===== config.mk =====
export PLATFORM = ihp-sg13g2
export DESIGN_NAME = display_scan_ctrl_flat
export DESIGN_NICKNAME = d
export VERILOG_FILES = /design/src/rtl/display_scan_ctrl_if.sv /design/src/rtl/display_scan_ctrl.sv /design/src/flat_wrapper.sv
export SDC_FILE = /design/constraint.sdc
export NUM_CORES = 1
export LEC_CHECK = 0
export ABC_AREA = 1
export BUFFER_PORTS_ARGS = -buffer_cell sg13g2_buf_2
export CAP_MARGIN = 40
export CORE_MARGIN = 35
export CORE_UTILIZATION = 50
export DETAILED_ROUTE_END_ITERATION = 10
export GPL_ROUTABILITY_DRIVEN = 0
export GPL_TIMING_DRIVEN = 0
export PLACE_DENSITY_LB_ADDON = 0.2
export SLEW_MARGIN = 10
export SYNTH_ARGS = -nofsm -noshare
export SYNTH_HDL_FRONTEND = slang
export SYNTH_SLANG_ARGS = --single-unit

===== constraint.sdc =====
create_clock -name clk -period 1.7 [get_ports clk]
set_input_delay 0.34 -clock clk [delete_from_list [all_inputs] [get_ports clk]]
set_output_delay 0.34 -clock clk [all_outputs]
set_load 0.02 [all_outputs]

===== src/rtl/display_scan_ctrl_if.sv =====
// display_scan_ctrl_if: control, mux and shift-register chain signals of the display scanner
interface display_scan_ctrl_if #(parameter int NUM_DIGITS = 6);
  logic en;
  logic start;
  logic [NUM_DIGITS-1:0] dp_mask;
  logic [6:0] led_in;
  logic [2:0] segment_select;
  logic sr_data;
  logic sr_clk;
  logic sr_latch;
  logic busy;
  logic frame_done;
  modport master(output en, start, dp_mask, led_in, input segment_select, sr_data, sr_clk, sr_latch, busy, frame_done);
  modport slave(input en, start, dp_mask, led_in, output segment_select, sr_data, sr_clk, sr_latch, busy, frame_done);
endinterface


===== src/rtl/display_scan_ctrl.sv =====
// display_scan_ctrl: scans digits through the 7-seg mux and serializes them into a 595 chain
module display_scan_ctrl #(
  parameter int NUM_DIGITS = 6,
  parameter int HALF_CYCLES = 1
) (
  input logic clk,
  input logic reset,
  display_scan_ctrl_if.slave bus
);
  localparam int HW = HALF_CYCLES > 1 ? $clog2(HALF_CYCLES) : 1;
  localparam logic [2:0] LAST = 3'(NUM_DIGITS - 1);
  typedef enum logic [2:0] {IDLE, LOAD, SHIFT_LO, SHIFT_HI, LATCH} state_t;
  state_t state, nxt;
  logic [HW-1:0] hc;
  logic [2:0] digit, digit_nxt, bit_cnt, bit_nxt;
  logic [7:0] sreg, sreg_nxt, dp_ext;
  logic hc_last;
  assign hc_last = hc == HW'(HALF_CYCLES - 1);
  assign dp_ext = 8'(bus.dp_mask);
  always_comb begin
    nxt = state;
    digit_nxt = digit;
    bit_nxt = bit_cnt;
    sreg_nxt = sreg;
    case (state)
      IDLE: begin
        nxt = bus.start ? LOAD : IDLE;
        digit_nxt = LAST;
      end
      LOAD: begin
        nxt = SHIFT_LO;
        sreg_nxt = {dp_ext[digit], bus.led_in};
        bit_nxt = 3'd7;
      end
      SHIFT_LO: nxt = hc_last ? SHIFT_HI : SHIFT_LO;
      SHIFT_HI: if (hc_last) begin
        sreg_nxt = sreg << 1;
        bit_nxt = bit_cnt - 3'd1;
        digit_nxt = bit_cnt == 3'd0 ? digit - 3'd1 : digit;
        nxt = bit_cnt != 3'd0 ? SHIFT_LO : digit != 3'd0 ? LOAD : LATCH;
      end
      LATCH: nxt = hc_last ? IDLE : LATCH;
      default: nxt = IDLE;
    endcase
    if (!bus.en) nxt = IDLE;
  end
  // outputs are registered from the next state so they line up with the state they describe
  always_ff @(posedge clk) begin
    if (reset) begin
      state <= IDLE;
      hc <= '0;
      digit <= '0;
      bit_cnt <= '0;
      sreg <= '0;
      bus.segment_select <= 3'h7;
      bus.sr_data <= 1'b0;
      bus.sr_clk <= 1'b0;
      bus.sr_latch <= 1'b0;
      bus.busy <= 1'b0;
      bus.frame_done <= 1'b0;
    end else begin
      state <= nxt;
      hc <= nxt != state ? '0 : hc + 1'b1;
      digit <= digit_nxt;
      bit_cnt <= bit_nxt;
      sreg <= sreg_nxt;
      bus.segment_select <= nxt == LOAD ? digit_nxt : 3'h7;
      bus.sr_data <= (nxt == SHIFT_LO || nxt == SHIFT_HI) && sreg_nxt[7];
      bus.sr_clk <= nxt == SHIFT_HI;
      bus.sr_latch <= nxt == LATCH;
      bus.busy <= nxt != IDLE;
      bus.frame_done <= state == LATCH && nxt == IDLE && bus.en;
    end
  end
endmodule

===== src/flat_wrapper.sv =====
// flat-port wrapper written by rule: the top's interface ports become plain ports
module display_scan_ctrl_flat 
#(
  parameter int NUM_DIGITS = 6,
  parameter int HALF_CYCLES = 1
)
  (clk, reset, bus_en, bus_start, bus_dp_mask, bus_led_in, bus_segment_select, bus_sr_data, bus_sr_clk, bus_sr_latch, bus_busy, bus_frame_done);
  display_scan_ctrl_if #(.NUM_DIGITS(NUM_DIGITS)) bus_i ();
  input logic clk;
  input logic reset;
  input wire logic [$bits(bus_i.en)-1:0] bus_en;
  input wire logic [$bits(bus_i.start)-1:0] bus_start;
  input wire logic [$bits(bus_i.dp_mask)-1:0] bus_dp_mask;
  input wire logic [$bits(bus_i.led_in)-1:0] bus_led_in;
  output wire logic [$bits(bus_i.segment_select)-1:0] bus_segment_select;
  output wire logic [$bits(bus_i.sr_data)-1:0] bus_sr_data;
  output wire logic [$bits(bus_i.sr_clk)-1:0] bus_sr_clk;
  output wire logic [$bits(bus_i.sr_latch)-1:0] bus_sr_latch;
  output wire logic [$bits(bus_i.busy)-1:0] bus_busy;
  output wire logic [$bits(bus_i.frame_done)-1:0] bus_frame_done;
  assign bus_i.en = bus_en;
  assign bus_i.start = bus_start;
  assign bus_i.dp_mask = bus_dp_mask;
  assign bus_i.led_in = bus_led_in;
  assign bus_segment_select = bus_i.segment_select;
  assign bus_sr_data = bus_i.sr_data;
  assign bus_sr_clk = bus_i.sr_clk;
  assign bus_sr_latch = bus_i.sr_latch;
  assign bus_busy = bus_i.busy;
  assign bus_frame_done = bus_i.frame_done;
  display_scan_ctrl #(.NUM_DIGITS(NUM_DIGITS), .HALF_CYCLES(HALF_CYCLES)) u_core (.clk(clk), .reset(reset), .bus(bus_i));
endmodule

==> results of run 1 <==
-- layout make-up --
class	instances	area (sq um)
buffer	5	68.95
clock buffer	5	45.36
clock inverter	3	16.33
fill	241	1551
inverter	17	92.53
multi-input combinational	111	970.7
sequential	25	1225
tie	25	181.4
timing repair buffer	30	259.5
-- what timing repair did --
action | 4_1_cts | 5_1_grt
setup buffers | 0 | 2
endpoints found under the hold margin | 0 | 0
hold buffers | 0 | 0
setup endpoints to repair | 0 | 3
-- power by group --
part | internal, mW | switching [mW] | total [mW]
combinational | 0.0339 | 0.0553 | 0.0891
sequential | 0.801 | 0.0102 | 0.811
clock | 0.0646 | 0.129 | 0.194
total | 0.900 | 0.194 | 1.09
-- Yosys cell counts (all sizes together) --
cell,count
a21o,1
nand4,2
and2,2
buf,5
nand3,11
a22oi,8
nand2b,2
nor3,4
nor2,21
dfrbpq,25
nand2,36
nor4,1
inv,17
tiehi,1
nor2b,4
a21oi,12
o21ai,7
-- cell usage in the layout (no fill, tap or decap), types with 4 or more instances in the layout --
cell type,netlist,layout
nand2_1,34,34
nor2_2,4,4
tiehi,1,25
a21oi_1,12,12
nand3_1,11,11
a22oi_1,8,8
nor2_1,17,17
o21ai_1,7,7
dfrbpq_1,25,25
inv_1,17,20
buf_1,3,10
buf_2,0,28
-- registers in the layout, summed over array words and instances (netlist names) --
signal and flops:
u_core.bus.frame_done 1, u_core.bit_cnt 3, u_core.bus.segment_select 3, u_core.bus.sr_data 1
u_core.bus.busy 1, u_core.bus.sr_clk 1, u_core.hc 1, u_core.sreg 8
u_core.state 3, u_core.digit 3
-- worst paths after layout --
path	slack, ns	depth (start not counted)	endpoint	startpoint
max reg2reg	0.11	11	u_core.bus.busy$_SDFF_PP0_	u_core.state[1]$_SDFF_PP0_
min reg2reg	0.31	1	u_core.bit_cnt[1]$_SDFFE_PP0P_	u_core.bit_cnt[1]$_SDFFE_PP0P_
max	0.11	11	u_core.bus.busy$_SDFF_PP0_	u_core.state[1]$_SDFF_PP0_
min	0.31	1	u_core.bit_cnt[1]$_SDFFE_PP0P_	u_core.bit_cnt[1]$_SDFFE_PP0P_
-- through the flow --
stage / total power, mW / hold slack (ns) / cell area (sq um) / worst slack (ns)
detailed placement: 0.9159 / 0.2979 / 2783 / 0.1314
CTS: 1.100 / 0.3178 / 2845 / 0.1020
global placement: 0.9090 / 0.2788 / 2747 / 0.5359
global route: 1.130 / 0.3184 / 2859 / 0.004987
finish: 1.094 / 0.3076 / 2859 / 0.1068
floorplan: 0.8825 / 0.2621 / 2538 / 0.6235
-- worst max-delay path: cells and delay by family (launching register included) --
family                 cells  cell delay (ns)
buffers and inverters      4             0.50
flip-flops                 1             0.21
AND/OR/NAND/NOR            6             0.73
AO/OA/AOI/OAI              1             0.06
-- cell families (layout without fill, tap and decap cells) --
logic type,after synthesis,count (layout),synth area share [%]
AND/OR/NAND/NOR,83,83,29.55
AO/OA/AOI/OAI,28,28,11.50
flip-flops,25,25,51.81
buffers and inverters,22,60,6.831
other,1,25,0.3070
-- metal layers --
| metal | track usage (%) | vias up | share of wire [%] |
|---|---|---|---|
| Metal1 | - | 636 | - |
| Metal2 | 9.449 | 502 | 58 |
| Metal3 | 4.687 | 43 | 38 |
| Metal4 | 0 | 0 | 3.8 |
| Metal5 | 0 | - | 0 |
==> key figures, run 1 <==
Placed design
  – Dpl cells: 211
  – Number of port buffers: 23
  – Hpwl dp: approximately 4000 um

Clock tree
  – Worst-Skew Late Latency: 0.21 ns
  – TritonCTS Sinks: 25
  – Worst-path clk slew: 0.08 ns
  – Total CTS buffers: 5
  – Root Driver: buf_2
  – CTS Buffer Depth: 2
  – H-tree depth: 2
  – CTS tree: built
  – CTS resizes: 0

Floorplan
  – Die width: about 140 um
  – IO Count: 25
  – Core ar.: 4411 sq um
  – Row count: 17
  – Die area: slightly below 20,000 sq um
  – Initial Util: 53.60%
  – Tapcells: 0
  – Die Ht: 138.8 um

Critical path
  – Crit Path Category: flip-flop to flip-flop
  – Worst Setup Start Kind: flip-flop
  – Worst-path fanout max: 8
  – Crit-path slowest cell: dfrbpq_1
  – Worst path cell trace: buf_8, buf_1, nand3_1, nor2_2, buf_8, buf_1, nand3_1, nor2_2, nor2b_2, and2_1, a21oi_1
  – Worst Path Required: 1.79 ns
  – Crit. End Element: flip-flop
  – Slowest cell delay on critical path: approximately 0.21 ns
  – WP data arrival: 1.68 ns

STA
  – Worst-Margin Slew: 0.3295 ns
  – Period Utilization, post-route: 93.72%
  – Relative slew slack: between 80% and 90%
  – Hold Vio Cnt, Final: 0
  – Max-fanout violation count: 0
  – RSZ-0062 raised after global routing: false
  – Fin. max-slew vios: 0
  – Clock Skew: approximately 0.0083 ns
  – Final Critical Period: 1.593 ns
  – Final setup fails: 0
  – Setup TNS: 0 ns
  – F_max: 0.6277 GHz

Finish
  – Layout Cells excl Fill: 221
  – Share of cells above drive strength 1: 18.10%
  – Area grow syn2layout: 20.95%
  – Nets: ~240
  – Final Core Density: 64.83%
  – Antenna cells: 0

Global route
  – GRT Residual Overflow: 0
  – Vias in the first global route: 1,114
  – Total GRT Usage: 3.408%
  – First-pass GRT wire length: roughly 7400 um
  – Initial antenna violation count: 0
  – Largest net degree at the start of global routing: 9

Power and ir drop
  – Leakage power: 106.4 nW
  – Worst ir drop on vdd: 0.003736 V
  – P per Cell Area: 382.6 nW/um^2

Drt
  – Initial DRC count: 77
  – Routed wire per std cell: 21.72 um
  – # DRC: 0
  – Routed wl Metal3: 1816 um
  – Metal4 routed WL: 184 um
  – DRT Pass-1 Iters: 4
  – Vias: 1,181
  – Via/cell ratio: 5.344
  – Detailed-route wire length: a little under 5000 um
  – Wl on Metal2: ~2800 um
  – Antenna-violating nets left: 0

Logic synthesis
  – Top cells by area, synth: dfrbpq_1 52%, nand2_1 10%, nor2_1 5.2%, a21oi_1 4.6%, nand3_1 4.2%
  – Syn avg cell area: between 10 and 15 sq um
  – Seq/Total Area, Yosys: 51.81%
  – Cell Area, Synth: 2364 sq um
  – Synth warnings: 1
  – Gate Count Post-Synth: ~160
  – Post-synthesis register bit count: 25
  – Unique masters post-synth: 22
  – Share of the synthesized area in the top cell type: a little over 50%
  – Synth area leader: dfrbpq_1

Min path
  – HP Class: flip-flop to flip-flop

Flow run
  – MaxCap Viol Count: 0

Status
  – Status: completed
Power figures use the tool's default switching activity.
==> inputs of run 2 (changes only) <==
CORE_MARGIN = 24   (was 35)
==> run 2 against run 1 <==
Sequential power hardly changed. Global-route usage is 1.4 points higher. Register-to-register slack better by 0.05 ns. Routed wire length is 6.7% lower. Worst setup slack better by 0.045 ns. Critical path depth stayed put. Combinational power is 0.6% higher. Worst hold slack better by 0.00061 ns. Sequential share of layout area is 0.11 points higher. Clock skew is 0.0038 ns lower. Non-clock buffer count is 1 lower. Critical path type unchanged. Largest cell class unchanged. Largest power group unchanged.
==> key figures, run 2 (synthesis gave the netlist of run 1 again) <==
Floorplan
  – Row count: 17
  – Initial Util: a little over half
  – Core ar.: 4411 sq um
  – IO Count: 25
  – Die Ht: around 120 um
  – Die area: roughly 14,000 sq um
  – Die width: 116.8 um
  – Tapcells: 0

Clock tree
  – Total CTS buffers: 5
  – Worst-path clk slew: approximately 0.070 ns
  – TritonCTS Sinks: 25
  – Worst-Skew Late Latency: 0.20 ns
  – CTS Buffer Depth: 2
  – CTS tree: built
  – CTS Hold Bufs: 0
  – Root Driver: buf_2
  – H-tree depth: 2
  – CTS resizes: 0

Critical path
  – Worst path cell trace: buf_8, buf_1, nand3_1, nor2_2, buf_8, buf_1, nand3_1, nor2_2, nor2b_2, and2_1, a21oi_1
  – Crit-path slowest cell: dfrbpq_1
  – Worst-path fanout max: 8
  – Crit Reg-Reg Startpoint: u_core.state[1]$_SDFF_PP0_
  – Largest delay share family, worst path: simple AND/OR/NAND/NOR gates
  – Worst Path Required: about 1.8 ns
  – Slowest cell delay on critical path: 0.21 ns
  – Crit. End Element: flip-flop
  – Worst Setup Start Kind: flip-flop
  – WP data arrival: about 1.6 ns
  – Buf/Inv on CP: 4
  – Crit Path Category: flip-flop to flip-flop
  – Critical Path Start: u_core.state[1]$_SDFF_PP0_

Power and ir drop
  – Logic pwr share: just over 8%
  – Worst ir drop on vdd: 0.003495 V
  – Pint: 900.4 uW
  – Pwr Total: 1.086 mW
  – Clock network power share: 17.0%
  – P_sw: between 150 and 200 uW
  – Switching share of power: between 15 and 20%
  – Reg power frac: 74.7%
  – Leakage power: 109.1 nW
  – P per Cell Area: around 380 nW/um^2

Global route
  – Total GRT Usage: 4.796%
  – Largest net degree at the start of global routing: 9
  – First-pass GRT wire length: 7300 um
  – GRT Residual Overflow: 0
  – Vias in the first global route: roughly 1.2k
  – Initial antenna violation count: 0

Placed design
  – Hpwl dp: 3699 um
  – Number of port buffers: 23

Finish
  – Share of cells above drive strength 1: a little under a fifth
  – Max reg flops: 8
  – Antenna cells: 0
  – Area grow syn2layout: 20.64%
  – Top reg by flops: u_core.sreg
  – Final Core Density: between 60% and 70%
  – Most frequent cells in the layout: 34 x nand2_1, 28 x buf_2, 25 x dfrbpq_1, 25 x tiehi, 20 x inv_1
  – Fillers: 236
  – Nets: 236
  – Commonest non-fill, non-tap cell in the layout: nand2_1

Drt
  – # DRC: 0
  – Initial DRC count: 71
  – Via/cell ratio: 5.282
  – Vias: about 1.2k
  – Detailed-route wire length: 4477 um
  – DRT Pass-1 Iters: 4
  – Antenna-violating nets left: 0
  – Routed wire per std cell: slightly above 20 um

STA
  – Fin. max-slew vios: 0
  – Setup TNS: 0 ns
  – Final Critical Period: 1.548 ns
  – Final setup fails: 0
  – Clock Skew: about 0.0045 ns
  – Hold Vio Cnt, Final: 0
  – Worst-Margin Slew: 0.3583 ns
  – F_max: 0.6459 GHz
  – Relative slew slack: ~86%
  – RSZ-0062 raised after global routing: false
  – Max-fanout violation count: 0
  – Period Utilization, post-route: 91.07%

Min path
  – HP Class: flip-flop to flip-flop
  – Min-delay src: u_core.bit_cnt[1]$_SDFFE_PP0P_

Flow run
  – MaxCap Viol Count: 0

Status
  – Status: completed
[run 2: repair_timing]
item,CTS,global route
endpoints found under the hold margin,0,0
setup buffers,0,1
setup endpoints to repair,0,7
[run 2: power groups by stage]
| stage | sequential [mW] | clock, mW | combinational, mW |
|---|---|---|---|
| 2_1_floorplan | 0.827 | 0 | 0.0554 |
| 6_report | 0.812 | 0.185 | 0.0896 |
| 3_3_place_gp | 0.827 | 0 | 0.0818 |
| 3_5_place_dp | 0.828 | 0 | 0.0876 |
| 5_1_grt | 0.810 | 0.218 | 0.101 |
| 4_1_cts | 0.811 | 0.193 | 0.0880 |
[run 2: metrics by stage]
stage	area [sq um]	hold slack [ns]	setup WS [ns]	std cells
4_1_cts	2845	0.3136	0.1031	219
2_1_floorplan	2538	0.2621	0.6235	183
3_3_place_gp	2747	0.2793	0.5322	206
6_report	2852	0.3082	0.1519	220
5_1_grt	2852	0.3290	0.02601	220
3_5_place_dp	2783	0.2930	0.1283	211
[run 2: final timing paths]
kind                            slack, ns  depth (start not counted)                              to
worst max-delay path                 0.15                         11      u_core.bus.busy$_SDFF_PP0_
worst max register to register       0.15                         11      u_core.bus.busy$_SDFF_PP0_
worst min register to register       0.31                          1  u_core.bit_cnt[1]$_SDFFE_PP0P_
worst min-delay path                 0.31                          1  u_core.bit_cnt[1]$_SDFFE_PP0P_
[run 2: per-layer routing]
layer	wire, um	share of wire, %	track usage (%)	vias up
Metal5	0	0	0	-
Metal4	250	5.6	0.3384	0
Metal3	1728	39	6.812	44
Metal2	2498	56	12.79	481
Metal1	-	-	-	637
[run 2: cell type report]
| type | count | area (sq um) | share of cell area (%) |
|---|---|---|---|
| sequential | 25 | 1225 | 42.94 |
| multi-input combinational | 111 | 970.7 | 34.03 |
| timing repair buffer | 29 | 252.2 | 8.842 |
| tie | 25 | 181.4 | 6.361 |
| inverter | 17 | 92.53 | 3.244 |
| buffer | 5 | 68.95 | 2.417 |
| clock buffer | 5 | 45.36 | 1.590 |
| clock inverter | 3 | 16.33 | 0.5725 |
==> inputs of run 3 (changes only) <==
--- a/config.mk
+++ b/config.mk
@@ -9,5 +9,4 @@
 export BUFFER_PORTS_ARGS = -buffer_cell sg13g2_buf_2
 export CAP_MARGIN = 40
-export CORE_MARGIN = 24
 export CORE_UTILIZATION = 50
 export DETAILED_ROUTE_END_ITERATION = 10
==> constraint.sdc (replaced) <==
create_clock -name clk -period 1.7 [get_ports clk]
set_input_delay 0.17 -clock clk [delete_from_list [all_inputs] [get_ports clk]]
set_output_delay 0.17 -clock clk [all_outputs]
set_load 0.02 [all_outputs]
==> run 3 against run 2 <==
Design area did not move. Die area fell by 21%. Cell count stayed put. Critical endpoint unchanged. Worst setup slack better by 0.0053 ns. Routed wire length decreased by 1.6%. Core utilization is 0.46 points higher. Power increased by 0.57%. Sequential share of layout area is the same. Critical path depth stayed put. Sequential power is essentially flat. First-iteration DRC count decreased by 20%.
==> key figures, run 3 (synthesis gave the netlist of run 1 again) <==
Floorplan
  – Die width: 103.8 um
  – Tapcells: 0
  – Die Ht: 103.8 um
  – Die area: between 10,000 and 15,000 sq um
  – Initial Util: a little over half
  – IO Count: 25
  – Row count: 17
  – Core ar.: around 4400 sq um

STA
  – Final setup fails: 0
  – Max-fanout violation count: 0
  – Clock Skew: 0.006121 ns
  – Worst-Margin Slew: 0.3580 ns
  – Final Critical Period: approximately 1.5 ns
  – RSZ-0062 raised after global routing: false
  – F_max: 0.6481 GHz
  – Period Utilization, post-route: about 90%
  – Setup TNS: 0 ns
  – Hold Vio Cnt, Final: 0
  – Worst Setup Slack, final: ~0.16 ns
  – Fin. max-slew vios: 0
  – Relative slew slack: 85.72%

Global route
  – Metal4 usage: 0.1821%
  – Total GRT Usage: 6.374%
  – First-pass GRT wire length: around 7400 um
  – Vias in the first global route: about 1.2k
  – Metal2 Use GR: between 10% and 20%
  – GRT Residual Overflow: 0
  – Largest net degree at the start of global routing: 9
  – Initial antenna violation count: 0
  – Metal3 Resource Use GR: 9.026%
  – Most Crowded Layer GR: Metal2

Clock tree
  – Total CTS buffers: 5
  – TritonCTS Sinks: 25
  – CTS tree: built
  – Root Driver: buf_2
  – H-tree depth: 2
  – CTS resizes: 0
  – CTS Hold Bufs: 0
  – Worst-path clk slew: 0.08 ns
  – Worst-Skew Late Latency: approximately 0.21 ns
  – CTS Buffer Depth: 2

Finish
  – Layout Cells excl Fill: 220
  – Area grow syn2layout: 20.64%
  – Top reg by flops: u_core.sreg
  – Fillers: 235
  – Antenna cells: 0
  – Nets: 236
  – Most frequent cells in the layout: 34 x nand2_1, 28 x buf_2, 25 x dfrbpq_1, 25 x tiehi, 20 x inv_1
  – Max reg flops: 8
  – Final instance area: 2852 sq um
  – Share of cells above drive strength 1: 18.18%
  – Commonest non-fill, non-tap cell in the layout: nand2_1

Drt
  – Vias: 1,166
  – DRT Pass-1 Iters: 4
  – Initial DRC count: 57
  – # DRC: 0
  – Via/cell ratio: 5.300
  – Detailed-route wire length: 4406 um
  – Routed wire per std cell: 20.03 um
  – Antenna-violating nets left: 0

Placed design
  – Dpl cells: 211
  – Hpwl dp: 3551 um
  – Number of port buffers: 23
  – Pre-CTS WS: 0.1433 ns
  – Post-DP Area: 2783 sq um

Power and ir drop
  – P per Cell Area: 383.0 nW/um^2
  – Leakage power: ~110 nW
  – Worst ir drop on vdd: 0.004800 V

Critical path
  – WP data arrival: about 1.6 ns
  – Critical Path Start: u_core.state[1]$_SDFF_PP0_
  – Crit Path Category: flip-flop to flip-flop
  – Crit Reg-Reg Startpoint: u_core.state[1]$_SDFF_PP0_
  – Worst Path Required: 1.79 ns
  – Crit. End Element: flip-flop
  – Worst-path fanout max: 8
  – Worst Setup Start Kind: flip-flop

Flow run
  – MaxCap Viol Count: 0

Min path
  – HP Class: input pin to flip-flop
  – Min-delay src: bus_led_in[0]

Status
  – Status: completed
-- run 3: cell counts in the layout (fill, tap and decap cells not counted) --
No cell type changed its count.
-- run 3: routing by layer --
metal	up-vias	wire length, um
Metal5	-	0
Metal3	44	1685
Metal4	0	217
Metal2	485	2504
Metal1	637	-
-- run 3: layout make-up --
type	instances	area [sq um]	share of cell area, %
repair buffers	29	252.2	8.842
tie cells	25	181.4	6.361
clock inverters	3	16.33	0.5725
inverters	17	92.53	3.244
flip-flops and latches	25	1225	42.94
multi-input cells	111	970.7	34.03
clock buffers	5	45.36	1.590
plain buffers	5	68.95	2.417
-- run 3: where the power goes --
| group | internal [mW] | total (mW) | switching (mW) |
|---|---|---|---|
| clock | 0.0645 | 0.192 | 0.127 |
| sequential | 0.801 | 0.811 | 0.00971 |
| combinational | 0.0338 | 0.0897 | 0.0559 |
| total | 0.900 | 1.09 | 0.193 |
-- run 3: worst paths after layout --
| path | endpoint | slack, ns | cells after the start |
|---|---|---|---|
| setup / recovery | u_core.bus.busy$_SDFF_PP0_ | 0.16 | 11 |
| hold / removal | u_core.sreg[0]$_SDFFE_PP0P_ | 0.17 | 3 |
| setup reg to reg | u_core.bus.busy$_SDFF_PP0_ | 0.16 | 11 |
| hold reg to reg | u_core.sreg[3]$_SDFFE_PP0P_ | 0.32 | 2 |
-- run 3: per-stage QoR --
step / utilization, % / total power, mW / hold slack, ns
5_1_grt: 65.12 / 1.141 / 0.1351
6_report: 65.12 / 1.092 / 0.1653
3_5_place_dp: 63.55 / 0.9153 / 0.3010
3_3_place_gp: 62.72 / 0.9085 / 0.2814
4_1_cts: 64.95 / 1.101 / 0.1510
2_1_floorplan: - / 0.8825 / 0.2621
-- run 3: worst max-delay path, cell delays in order, from the launching register on --
cell and delay, ns:
dfrbpq_1 0.21, buf_8 0.07, buf_1 0.14, nand3_1 0.15, nor2_2 0.10, buf_8 0.09
buf_1 0.18, nand3_1 0.19, nor2_2 0.10, nor2b_2 0.04, and2_1 0.08, a21oi_1 0.06
-- run 3: timing repair --
item	in CTS	in global routing
setup buffers	0	1
setup endpoints to repair	0	5
endpoints found under the hold margin	0	0
